**src/rtl/serial_add_pkg.sv**
```systemverilog
// serial_add_pkg: shared definitions for the bit-serial adder controller.
// Holds the controller state encoding used by serial_add_ctrl.
package serial_add_pkg;

  // Controller states: waiting for a request, or stepping bits through the cell.
  typedef enum logic {
    ST_IDLE = 1'b0,
    ST_RUN  = 1'b1
  } state_t;

endpackage

```
**src/rtl/serial_add_ctrl_fa.sv**
```systemverilog
// FA: single-bit full-adder cell.
// Purely combinational; the serial controller reuses one instance for every bit.
module FA (
  input  logic A,
  input  logic B,
  input  logic Cin,
  output logic S,
  output logic Cout
);

  logic p;

  assign p    = A ^ B;
  assign S    = p ^ Cin;
  assign Cout = (A & B) | (Cin & p);

endmodule

```
**src/rtl/serial_add_ctrl.sv**
```systemverilog
// serial_add_ctrl: bit-serial adder controller.
// Adds two WIDTH-bit operands LSB-first through one FA cell over WIDTH cycles,
// then reports sum, carry-out and signed overflow with a one-cycle done pulse.
// Optional macro SERIAL_ADD_SUB_EN adds a Sub input that turns the operation
// into A - B (B inverted, carry-in forced to 1).
module serial_add_ctrl
  import serial_add_pkg::*;
#(
  parameter int WIDTH = 8
) (
  input  logic             clk,
  input  logic             rst,
  input  logic             start,
  input  logic [WIDTH-1:0] A,
  input  logic [WIDTH-1:0] B,
  input  logic             Cin,
`ifdef SERIAL_ADD_SUB_EN
  input  logic             Sub,
`endif
  output logic             busy,
  output logic             done,
  output logic [WIDTH-1:0] S,
  output logic             Cout,
  output logic             V
);

  // Bit counter just wide enough to hold WIDTH.
  localparam int CNT_W = $clog2(WIDTH + 1);
  localparam logic [CNT_W-1:0] LAST_BIT = CNT_W'(WIDTH - 1);

  if (WIDTH < 2) begin : g_width_chk
    $error("serial_add_ctrl: WIDTH must be at least 2");
  end

  state_t           state;
  logic [WIDTH-1:0] a_sh;
  logic [WIDTH-1:0] b_sh;
  logic [WIDTH-1:0] s_sh;
  logic             carry_q;
  logic [CNT_W-1:0] cnt;

  logic [WIDTH-1:0] b_load;
  logic             c_load;
  logic             fa_s;
  logic             fa_c;
  logic [WIDTH-1:0] s_next;

  // Operand conditioning at capture time: subtraction is A + ~B + 1.
`ifdef SERIAL_ADD_SUB_EN
  assign b_load = Sub ? ~B : B;
  assign c_load = Sub | Cin;
`else
  assign b_load = B;
  assign c_load = Cin;
`endif

  // The one shared adder cell always looks at the current LSBs and carry.
  FA u_fa (
    .A    (a_sh[0]),
    .B    (b_sh[0]),
    .Cin  (carry_q),
    .S    (fa_s),
    .Cout (fa_c)
  );

  // New sum bit enters at the MSB so that after WIDTH shifts bit 0 is the LSB.
  assign s_next = {fa_s, s_sh[WIDTH-1:1]};

  // Controller FSM with registered datapath and outputs; reset discards any run.
  always_ff @(posedge clk or posedge rst) begin
    if (rst) begin
      state   <= ST_IDLE;
      busy    <= 1'b0;
      done    <= 1'b0;
      S       <= '0;
      Cout    <= 1'b0;
      V       <= 1'b0;
      cnt     <= '0;
      carry_q <= 1'b0;
      a_sh    <= '0;
      b_sh    <= '0;
      s_sh    <= '0;
    end else begin
      unique case (state)
        ST_IDLE: begin
          // done is a single-cycle pulse; a start on the done cycle is accepted.
          done <= 1'b0;
          if (start) begin
            a_sh    <= A;
            b_sh    <= b_load;
            carry_q <= c_load;
            cnt     <= '0;
            busy    <= 1'b1;
            state   <= ST_RUN;
          end
        end

        ST_RUN: begin
          // start and operand inputs are ignored here; only latched copies move.
          s_sh    <= s_next;
          a_sh    <= a_sh >> 1;
          b_sh    <= b_sh >> 1;
          carry_q <= fa_c;
          cnt     <= cnt + CNT_W'(1);
          if (cnt == LAST_BIT) begin
            // carry_q is the carry into the MSB here, fa_c the carry out of it.
            S     <= s_next;
            Cout  <= fa_c;
            V     <= carry_q ^ fa_c;
            done  <= 1'b1;
            busy  <= 1'b0;
            state <= ST_IDLE;
          end
        end

        default: begin
          state <= ST_IDLE;
          busy  <= 1'b0;
          done  <= 1'b0;
        end
      endcase
    end
  end

endmodule
```
**config.mk**
```make
export PLATFORM = asap7
export DESIGN_NAME = serial_add_ctrl
export DESIGN_NICKNAME = d
export VERILOG_FILES = /design/src/rtl/serial_add_pkg.sv /design/src/rtl/serial_add_ctrl_fa.sv /design/src/rtl/serial_add_ctrl.sv
export SDC_FILE = /design/constraint.sdc
export NUM_CORES = 1
export LEC_CHECK = 0
export ABC_AREA = 0
export BUFFER_PORTS_ARGS = -buffer_cell BUFx2_ASAP7_75t_R
export CAP_MARGIN = 20
export CORE_MARGIN = 1
export CORE_UTILIZATION = 50
export CORNER = TC
export CTS_CLUSTER_SIZE = 20
export DETAILED_ROUTE_END_ITERATION = 16
export GPL_TIMING_DRIVEN = 0
export HOLD_SLACK_MARGIN = 5.0
export PLACE_DENSITY = 0.75
export SKIP_CTS_REPAIR_TIMING = 1
export SLEW_MARGIN = 10
export SYNTH_ARGS = -nofsm -noshare
export SYNTH_HDL_FRONTEND = slang
export SYNTH_SLANG_ARGS = --single-unit
```
**constraint.sdc**
```tcl
# times in ps, capacitances in fF
create_clock -name clk -period 195 [get_ports clk]
set_clock_uncertainty 10 [all_clocks]
set_input_delay 19.5 -clock clk [delete_from_list [all_inputs] [get_ports clk]]
set_output_delay 19.5 -clock clk [all_outputs]
set_load 2 [all_outputs]
```
==> summary.txt, run 1 <==
Status
  • Result of the run: finished, violations left
  • Violations in the final reports: negative setup slack

Clock network
  • CTS HTree Levels: 2
  • Clock latency reported for the late side of the worst-skew pair: 54 ps
  • Clock tree from TritonCTS: built
  • Clock sinks: 41
  • Longest Clk Path Bufs: 2
  • Worst-path clk slew: 38 ps
  • Num CTS Buffers: 5
  • Buffer cell driving the clock tree root: BUFx2

Floorplanning
  • Vert. Die Dim: ~9.7 um
  • Site row count: 28
  • Total die area: 93.90 um^2
  • Placeable Area: approximately 58 um^2
  • X dimension of the die: 9.690 um
  • Starting Density: about half
  • Number of placed I/O pins: 32

GRT
  • Number of global-route vias before repair: 1818
  • First-pass GRT wire length: between 700 and 800 um
  • Most Used Layer, Global Route: M2
  • GRT Resource Usage Total: approximately 6.4%
  • Largest net degree at the start of global routing: 22
  • Residual overflow from global routing: 0
  • M2 GRT Util: 13.73%
  • Routing usage on M4: 2.278%
  • Global Route M3 Usage: 12.17%

Cells and area
  • Area Growth Syn to Fin: 41.42%
  • Sequential cell area: 15.54 um^2
  • Combined area of the multi-input logic cells: 11.56 um^2
  • Antenna diode count: 0
  • Fraction of final layout cells sized beyond drive strength 1: 48.60%
  • Layout fillers: 281
  • # nets final: 341

Routing
  • Routed WL: 567 um
  • Number of vias in the routed layout: 2226
  • First drt pass iteration count: 3
  • M4 wire length: 41 um
  • Drt first-iter violations: 56
  • Detail-routed via count per cell: slightly below 6
  • Total routed wire length on the M2 layer: 207 um
  • DRC: 0
  • Wire length per cell after detailed routing: 1.504 um
  • Total M3 wirelength after detailed routing: 287 um
  • Detail Route Antenna Nets: 0

Timing
  • Worst slew margin relative to its limit: 79.44%
  • Final setup violation count: 27
  • Unrepaired setup endpoints after global routing: yes
  • Minimum setup slack in the final design: -36.81 ps
  • F_max: 4.314 GHz
  • Hold Vio Cnt, Final: 0
  • Total Neg Setup Slack: -385.5 ps
  • Minimum clock period after layout: 231.8 ps
  • Transition time at the pin with the least slew margin: 65.80 ps
  • Final-report max-slew violation count: 0
  • Ratio of final minimum period to clock period: 118.9%

Yosys
  • Sequential area share after synthesis: 52.56%
  • Cell area after synthesis: 29.57 um^2
  • Count leader, synth: DFFASRHQNx1
  • Proportion of register bits with asynchronous set or reset after synthesis: 100.0%
  • Top cells by count, synth: DFFASRHQNx1, AOI21x1, NAND2x1
  • Count of synthesis-stage warnings from yosys: 1
  • Number of register bits inferred by synthesis: 41
  • Fraction of post-synthesis cell area in the top cell type by area: between 50 and 60%
  • Post-synthesis instance total: ~180
  • Mean area per synthesized cell: 0.1634 um^2
  • Distinct cell type count after synthesis: 25
  • Commonest register cell after synthesis: DFFASRHQNx1
  • Library cell occupying the most area in the post-synthesis netlist: DFFASRHQNx1
  • Largest cells by area after synthesis: DFFASRHQNx1, AOI21x1, NAND2x1, OA211x2, INVx1

Flow run
  • Number of maximum-capacitance violations: 0

Power and ir drop
  • Combinational Power Share: approximately 53%
  • Sw Ratio: 35.63%
  • Lkg Pwr: 31.50 nW
  • Power share of the sequential group: a little over a third
  • Part of the total power dissipated in the clock network: 11.1%
  • Highest ir drop seen on vdd: 8662 uV
  • Internal power contribution: roughly 930 uW
  • Switch Pwr: roughly 510 uW
  • Power per Cell Area: 34400 nW/um^2

Setup path
  • Crit path kind: flop to flop
  • Crit path max fanout: 3
  • Req. time, crit path: 221 ps
  • Kind of start point of the critical path: flop
  • Number of cell instances on the worst register-to-register path: 5
  • Type of destination of the critical path: flop
  • Data arrival time of the worst path: 258 ps

Worst hold path
  • Worst Hold Depth: 5
  • Worst hold-check path type: primary input to flop

Placement
  • Port bufs: 30
  • Detailed placement HPWL: between 300 and 400 um
  • Post-Place Setup Slack: -36.35 ps
  • GP Congestion: roughly 0.55
## metrics by stage
step | cells | area, um^2 | util [%] | power, mW | hold WS [ps]
detailed placement | 308 | 35.44 | 61.58 | 1.114 | 35.06
global route | 377 | 41.82 | 72.64 | 1.484 | 6.148
global placement | 307 | 35.17 | 61.09 | 1.104 | 44.50
CTS | 316 | 36.36 | 63.17 | 1.267 | -31.08
finish | 377 | 41.82 | 72.64 | 1.438 | 7.605
floorplan | 221 | 31.35 | - | 1.012 | 28.14
## area by class of cell
cell class	count	area share [%]
inverters	22	2.371
clock buffers	8	2.197
plain buffers	14	4.498
well taps	56	3.905
tie cells	41	4.289
multi-input cells	103	27.65
flip-flops and latches	41	37.17
repair buffers	92	17.92
## worst max-delay path, stage by stage (launching register included)
cell	delay [ps]
DFFASRHQNx1	74
INVx2	14
FAx1	60
BUFx3	25
AND4x2	20
AOI21x1	11
## final timing paths
kind / slack, ps / startpoint / endpoint
setup / recovery: -37 / carry_q / S[7]
hold / removal: 8 / A[5] / a_sh[5]
setup reg to reg: -37 / carry_q / S[7]
hold reg to reg: 41 / a_sh[2] / a_sh[1]
max in group asynchronous: 96 / rst / Cout
min in group asynchronous: 11 / rst / s_sh[6]
## power groups by stage
stage                     Sequential [mW]  Combinational (mW)  Clock (mW)
after floorplan                     0.523               0.489           0
after global placement              0.534               0.570           0
after detailed placement            0.535               0.578           0
after CTS                           0.526               0.580       0.162
after global routing                0.522               0.792       0.169
final                               0.516               0.763       0.160
## layer usage
metal | share of wire [%] | vias to the layer above
M6 | 0 | 0
M4 | 7.2 | 32
M1 | - | 840
M5 | 5.3 | 2
M3 | 51 | 118
M7 | 0 | -
M2 | 37 | 1234
## cells in the final DEF (no fill, tap or decap), types with 2 or more instances in the layout
cell type,count
AND4x1,3
AND4x2,7
AO21x1,2
AOI21x1,26
BUFx12f,2
BUFx2,72
BUFx3,24
BUFx6f,12
BUFx8,2
DFFASRHQNx1,41
INVx1,20
INVx2,2
NAND2x1,23
OA211x2,17
OA21x2,8
OAI21x1,2
OR3x1,4
TIEHIx1,41
XNOR2x2,2
## cell families (layout without fill, tap and decap cells)
| family | Yosys count | after routing | share of synthesized area (%) |
|---|---|---|---|
| other | 1 | 41 | 0.1479 |
| DFF | 41 | 41 | 52.56 |
| adders and majority gates | 1 | 1 | 0.6903 |
| and+or+nand+nor | 45 | 45 | 16.03 |
| buffers and inverters | 36 | 136 | 8.383 |
| AOI/OAI and AO/OA | 55 | 55 | 21.10 |
| xor gates and xnor gates | 2 | 2 | 1.085 |
## flip-flops by register name, indices dropped and copies added, names as in the netlist
signal   cells
a_sh         8
Cout         1
V            1
busy         1
S            8
cnt          4
b_sh         8
s_sh         7
state        1
carry_q      1
done         1
No activity file was read; power rests on OpenSTA's default activity.
==> inputs of run 2 (changes only) <==
Settings changed: RECOVER_POWER set to 100.
==> run 2 against run 1 <==
The run still ends with negative setup slack unresolved. Hold slack about the same. Sequential cell count unchanged. First-iteration DRC count unchanged. Final cell count unchanged. Cell area down 0.59%. Clock power about the same.
==> summary.txt, run 2 (same netlist as run 1, synthesis figures left out) <==
Placement
  • Port bufs: 30 (unchanged)
  • Placed instance count: 308 (unchanged)
  • Post-Place Setup Slack: -36.35 ps (unchanged)
  • GP Congestion: 0.5540 (unchanged)
  • Placed Instance Area: 35.44 um^2 (unchanged)
  • Detailed placement HPWL: 355.1 um (unchanged)

Timing
  • Final-report max-slew violation count: 0 (unchanged)
  • Ratio of final minimum period to clock period: 118.9% (about the same)
  • Transition time at the pin with the least slew margin: 97.14 ps (+31.34 ps)
  • Final setup violation count: 31 (+15%)
  • WHS: 7.590 ps (-0.01452 ps)
  • Minimum clock period after layout: 231.9 ps (+0.04660 ps)
  • Total Neg Setup Slack: -423.1 ps (-37.63 ps)
  • Minimum setup slack in the final design: -36.85 ps (-0.04660 ps)
  • Hold Vio Cnt, Final: 0 (unchanged)
  • Worst slew margin relative to its limit: 69.64% (-9.8 points)
  • F_max: 4.313 GHz (about the same)
  • Unrepaired setup endpoints after global routing: yes

Clock network
  • Worst-path clk slew: 38 ps (about the same)
  • Longest Clk Path Bufs: 2 (unchanged)
  • Clock tree from TritonCTS: built
  • Buffer cell driving the clock tree root: BUFx2
  • CTS HTree Levels: 2 (unchanged)
  • Num CTS Buffers: 5 (unchanged)
  • Clock sinks: 41 (unchanged)
  • Clock latency reported for the late side of the worst-skew pair: 53 ps (about the same)

Cells and area
  • Area Growth Syn to Fin: 40.58%
  • # nets final: 341 (unchanged)
  • Antenna diode count: 0 (unchanged)
  • Commonest non-fill, non-tap cells in the layout: BUFx2, DFFASRHQNx1, TIEHIx1
  • Final core area utilization: 72.21% (-0.43 points)
  • Largest registers in the final layout: S x8, a_sh x8, b_sh x8
  • Final standard cell area without fillers: 41.57 um^2 (-0.59%)
  • Fraction of final layout cells sized beyond drive strength 1: 48.29% (-0.31 points)
  • Leading cell type in the layout, fill and taps excluded: BUFx2
  • Count of non-filler cells in the finished layout: 377 (unchanged)

Power and ir drop
  • Total power: 1.434 mW (-0.33%)
  • Highest ir drop seen on vdd: 8581 uV (-0.93%)
  • Lkg Pwr: 31.03 nW (-1.5%)
  • Power per Cell Area: 34490 nW/um^2 (+0.26%)

Routing
  • Drt first-iter violations: 56 (unchanged)
  • Total M3 wirelength after detailed routing: 286 um (-0.35%)
  • Number of vias in the routed layout: 2244 (+0.81%)
  • First drt pass iteration count: 3 (unchanged)
  • Detail Route Antenna Nets: 0 (unchanged)
  • Wire length per cell after detailed routing: 1.504 um (unchanged)
  • Total routed wire length on the M2 layer: 209 um (+0.97%)
  • Detail-routed via count per cell: 5.952 (+0.81%)
  • M4 wire length: 40 um (-2.4%)
  • Routed WL: 567 um (unchanged)
  • DRC: 0 (unchanged)

Setup path
  • Data arrival time of the worst path: 258 ps (about the same)
  • Crit path kind: flop to flop
  • Type of destination of the critical path: flop
  • Number of cell instances on the worst register-to-register path: 5 (unchanged)
  • Crit path max fanout: 3 (unchanged)
  • Kind of start point of the critical path: flop
  • Startpoint of the most critical setup path: carry_q
  • Setup slack of the most critical reg-to-reg path: -37 ps (about the same)
  • Req. time, crit path: 221 ps (about the same)
  • R2r startpoint: carry_q

Floorplanning
  • Placeable Area: 57.56 um^2 (unchanged)
  • Vert. Die Dim: 9.690 um (unchanged)
  • X dimension of the die: 9.690 um (unchanged)
  • Starting Density: 51.37% (unchanged)
  • Number of placed I/O pins: 32 (unchanged)
  • Total die area: 93.90 um^2 (unchanged)
  • Site row count: 28 (unchanged)

GRT
  • First-pass GRT wire length: 791 um (unchanged)
  • Number of global-route vias before repair: 1818 (unchanged)
  • GRT Resource Usage Total: 6.372% (unchanged)
  • Residual overflow from global routing: 0 (unchanged)
  • Largest net degree at the start of global routing: 22 (unchanged)

Status
  • Violations in the final reports: negative setup slack
  • Result of the run: finished, violations left

Flow run
  • Number of maximum-capacitance violations: 0 (unchanged)

Worst hold path
  • Worst hold-check path type: primary input to flop
  • Beginning of the worst hold path: A[5]
  • Worst Hold Depth: 5 (unchanged)
[run 2: cell count changes in the layout (fill, tap and decap cells not counted)]
cell     change
BUFx2        +2
BUFx12f      -1
BUFx4f       -1
INVx1        +1
INVx2        -1
[run 2: per-layer routing]
layer / GRT usage (%) / vias to the layer above / share of wire [%]
M5: 3.254 / 2 / 5.3
M3: 12.17 / 121 / 50
M2: 13.73 / 1249 / 37
M7: 0 / - / 0
M4: 2.278 / 32 / 7.1
M1: - / 840 / -
M6: 0 / 0 / 0
[run 2: worst max-delay path, cell delays in order, from the launching register on]
cell and delay [ps]:
DFFASRHQNx1 74, INVx2 14, FAx1 60, BUFx3 25
AND4x2 20, AOI21x1 12
[run 2: layout make-up]
type,count,area [um^2]
clock buffers,8,0.9185
tie cells,41,1.793
inverters,22,0.9769
repair buffers,92,7.290
plain buffers,14,1.852
flip-flops and latches,41,15.54
multi-input cells,103,11.56
well taps,56,1.633
fillers,284,15.99
[run 2: final timing paths]
| kind | end |
|---|---|
| hold reg to reg | a_sh[1] |
| setup reg to reg | S[7] |
| hold / removal | a_sh[5] |
| setup / recovery | S[7] |
| max in group asynchronous | cnt[3] |
| min in group asynchronous | V |
[run 2: where the power goes]
| group | switching (mW) | leakage [nW] | internal (mW) |
|---|---|---|---|
| clock network | 0.0781 | 1.13 | 0.0817 |
| logic | 0.343 | 22.6 | 0.415 |
| registers | 0.0901 | 7.26 | 0.425 |
==> inputs of run 3 (changes only) <==
Settings changed: CORE_UTILIZATION 50 to 25, PLACE_DENSITY 0.75 to 0.45.
==> run 3 against run 2 <==
The flow still finishes with violations (negative setup slack). Via count is 5.3% lower. Critical endpoint is now s_sh[7]. Wire length is 4.1% higher. Core utilization down 36 points. Sequential cell count did not move. Die area is 77% higher. Combinational power is 9.0% lower. Critical path depth did not move. Sequential share of layout area up 0.78 points. Hold slack got worse by 0.27 ps. Sequential power barely moved.
==> summary.txt, run 3 (same netlist as run 1, synthesis figures left out) <==
Status
  • Result of the run: finished, violations left
  • Violations in the final reports: negative setup slack

GRT
  • Largest net degree at the start of global routing: 24 (+9.1%)
  • Number of global-route vias before repair: 1888 (+3.9%)
  • Residual overflow from global routing: 0 (unchanged)
  • GRT Resource Usage Total: 4.405% (-2.0 points)
  • First-pass GRT wire length: 928 um (+17%)

Routing
  • First drt pass iteration count: 3 (unchanged)
  • Drt first-iter violations: 42 (-25%)
  • Detail Route Antenna Nets: 0 (unchanged)
  • Detail-routed via count per cell: 5.536 (-7.0%)
  • Wire length per cell after detailed routing: 1.536 um (+2.2%)
  • DRC: 0 (unchanged)
  • Routed WL: 590 um (+4.1%)
  • Number of vias in the routed layout: 2126 (-5.3%)

Timing
  • Ratio of final minimum period to clock period: 112.4% (-6.5 points)
  • F_max: 4.564 GHz (+5.8%)
  • Total Neg Setup Slack: -270.3 ps (+152.8 ps)
  • WHS: 7.321 ps (-0.2687 ps)
  • Worst slew margin relative to its limit: 38.59% (-31 points)
  • Minimum clock period after layout: 219.1 ps (-12.75 ps)
  • Transition time at the pin with the least slew margin: 196.5 ps (+99.36 ps)
  • Minimum setup slack in the final design: -24.11 ps (+12.75 ps)
  • Unrepaired setup endpoints after global routing: yes
  • Hold Vio Cnt, Final: 0 (unchanged)
  • Final setup violation count: 26 (-16%)
  • Final-report max-slew violation count: 0 (unchanged)

Flow run
  • Number of maximum-capacitance violations: 0 (unchanged)

Cells and area
  • # nets final: 326 (-4.4%)
  • Area Growth Syn to Fin: 37.72%
  • Antenna diode count: 0 (unchanged)
  • Fraction of final layout cells sized beyond drive strength 1: 45.75% (-2.5 points)
  • Leading cell type in the layout, fill and taps excluded: BUFx2
  • Commonest non-fill, non-tap cells in the layout: BUFx2, DFFASRHQNx1, TIEHIx1
  • Largest registers in the final layout: S x8, a_sh x8, b_sh x8

Clock network
  • Clock sinks: 41 (unchanged)
  • Worst-path clk slew: 24 ps (-14 ps)
  • Longest Clk Path Bufs: 2 (unchanged)
  • Buffer cell driving the clock tree root: BUFx4
  • Num CTS Buffers: 5 (unchanged)
  • Clock tree from TritonCTS: built
  • CTS HTree Levels: 2 (unchanged)
  • Clock latency reported for the late side of the worst-skew pair: 56 ps (+3 ps)

Power and ir drop
  • Power per Cell Area: 34200 nW/um^2 (-0.85%)
  • Total power: 1.393 mW (-2.9%)
  • Lkg Pwr: 28.70 nW (-7.5%)
  • Highest ir drop seen on vdd: 8804 uV (+2.6%)

Setup path
  • Worst stage delay on the critical path: 63 ps (-11 ps)
  • Crit path max fanout: 2 (-1)
  • Crit path kind: flop to flop
  • Data arrival time of the worst path: 248 ps (-10 ps)
  • Type of destination of the critical path: flop
  • Req. time, crit path: 224 ps (+3 ps)
  • Worst path cell trace: INVx1 -> FAx1 -> BUFx3 -> NAND2x1 -> OA21x2
  • Slowest library cell on the worst path: DFFASRHQNx1
  • Kind of start point of the critical path: flop
  • Number of cell instances on the worst register-to-register path: 5 (unchanged)

Floorplanning
  • Site row count: 39 (+39%)
  • Total die area: 165.8 um^2 (+77%)
  • X dimension of the die: 12.88 um (+33%)
  • Vert. Die Dim: 12.88 um (+33%)
  • Starting Density: 26.00% (-25 points)
  • Number of placed I/O pins: 32 (unchanged)
  • Placeable Area: 113.7 um^2 (+98%)

Placement
  • Port bufs: 30 (unchanged)
  • Post-Place Setup Slack: -42.22 ps (-5.873 ps)
  • GP Congestion: 0.5055 (-8.8%)
  • Detailed placement HPWL: 409.6 um (+15%)

Worst hold path
  • Worst hold-check path type: primary input to flop
  • Worst Hold Depth: 5 (unchanged)
[run 3: changes by cell type in the layout (fill, tap and decap cells not counted)]
cell | previous run | this run
BUFx2 | 74 | 63
AND2x2 | 1 | 2
BUFx3 | 24 | 21
BUFx6f | 12 | 6
AND2x4 | 1 | 0
BUFx4 | 0 | 5
[run 3: layout make-up]
type	count	area, um^2
timing repair buffer	77	5.934
buffer	14	1.633
sequential	41	15.54
fill	587	73.00
inverter	22	0.9769
multi-input combinational	103	11.50
tie	41	1.793
tap	78	2.274
clock buffer	8	1.064
[run 3: worst paths after layout]
path | start | to | slack, ps
min in group asynchronous | rst | s_sh[2] | 31
worst max register to register | carry_q | s_sh[7] | -24
worst min-delay path | B[2] | b_sh[2] | 7
worst min register to register | a_sh[2] | a_sh[1] | 44
worst max-delay path | carry_q | s_sh[7] | -24
max in group asynchronous | rst | cnt[3] | 22
[run 3: per-stage QoR]
| stage | area, um^2 | util, % | cells |
|---|---|---|---|
| detailed placement | 36.09 | 31.73 | 330 |
| global route | 40.72 | 35.81 | 384 |
| finish | 40.72 | 35.81 | 384 |
| CTS | 37.15 | 32.67 | 338 |
| global placement | 35.81 | 31.49 | 329 |
| floorplan | 31.35 | - | 221 |
[run 3: metal layers]
metal | wire length [um] | vias to the layer above | GRT usage [%]
M7 | 0 | - | 0
M1 | - | 809 | -
M3 | 277 | 70 | 7.959
M5 | 16 | 0 | 1.622
M2 | 260 | 1225 | 10.57
M6 | 0 | 0 | 0
M4 | 35 | 22 | 1.619
[run 3: worst max-delay path: cells and delay by family (launching register included)]
family	cells	cell delay [ps]
flops	1	63
fa+ha+maj	1	53
buf+inv	2	43
compound gates	1	23
simple gates	1	10
[run 3: report_power, final]
| part | internal (mW) | switching [mW] | leakage [nW] | total, mW |
|---|---|---|---|---|
| Sequential | 0.427 | 0.0924 | 7.26 | 0.519 |
| Clock | 0.102 | 0.0817 | 1.38 | 0.184 |
| Combinational | 0.364 | 0.326 | 20.1 | 0.690 |
| Total | 0.893 | 0.500 | 28.7 | 1.39 |
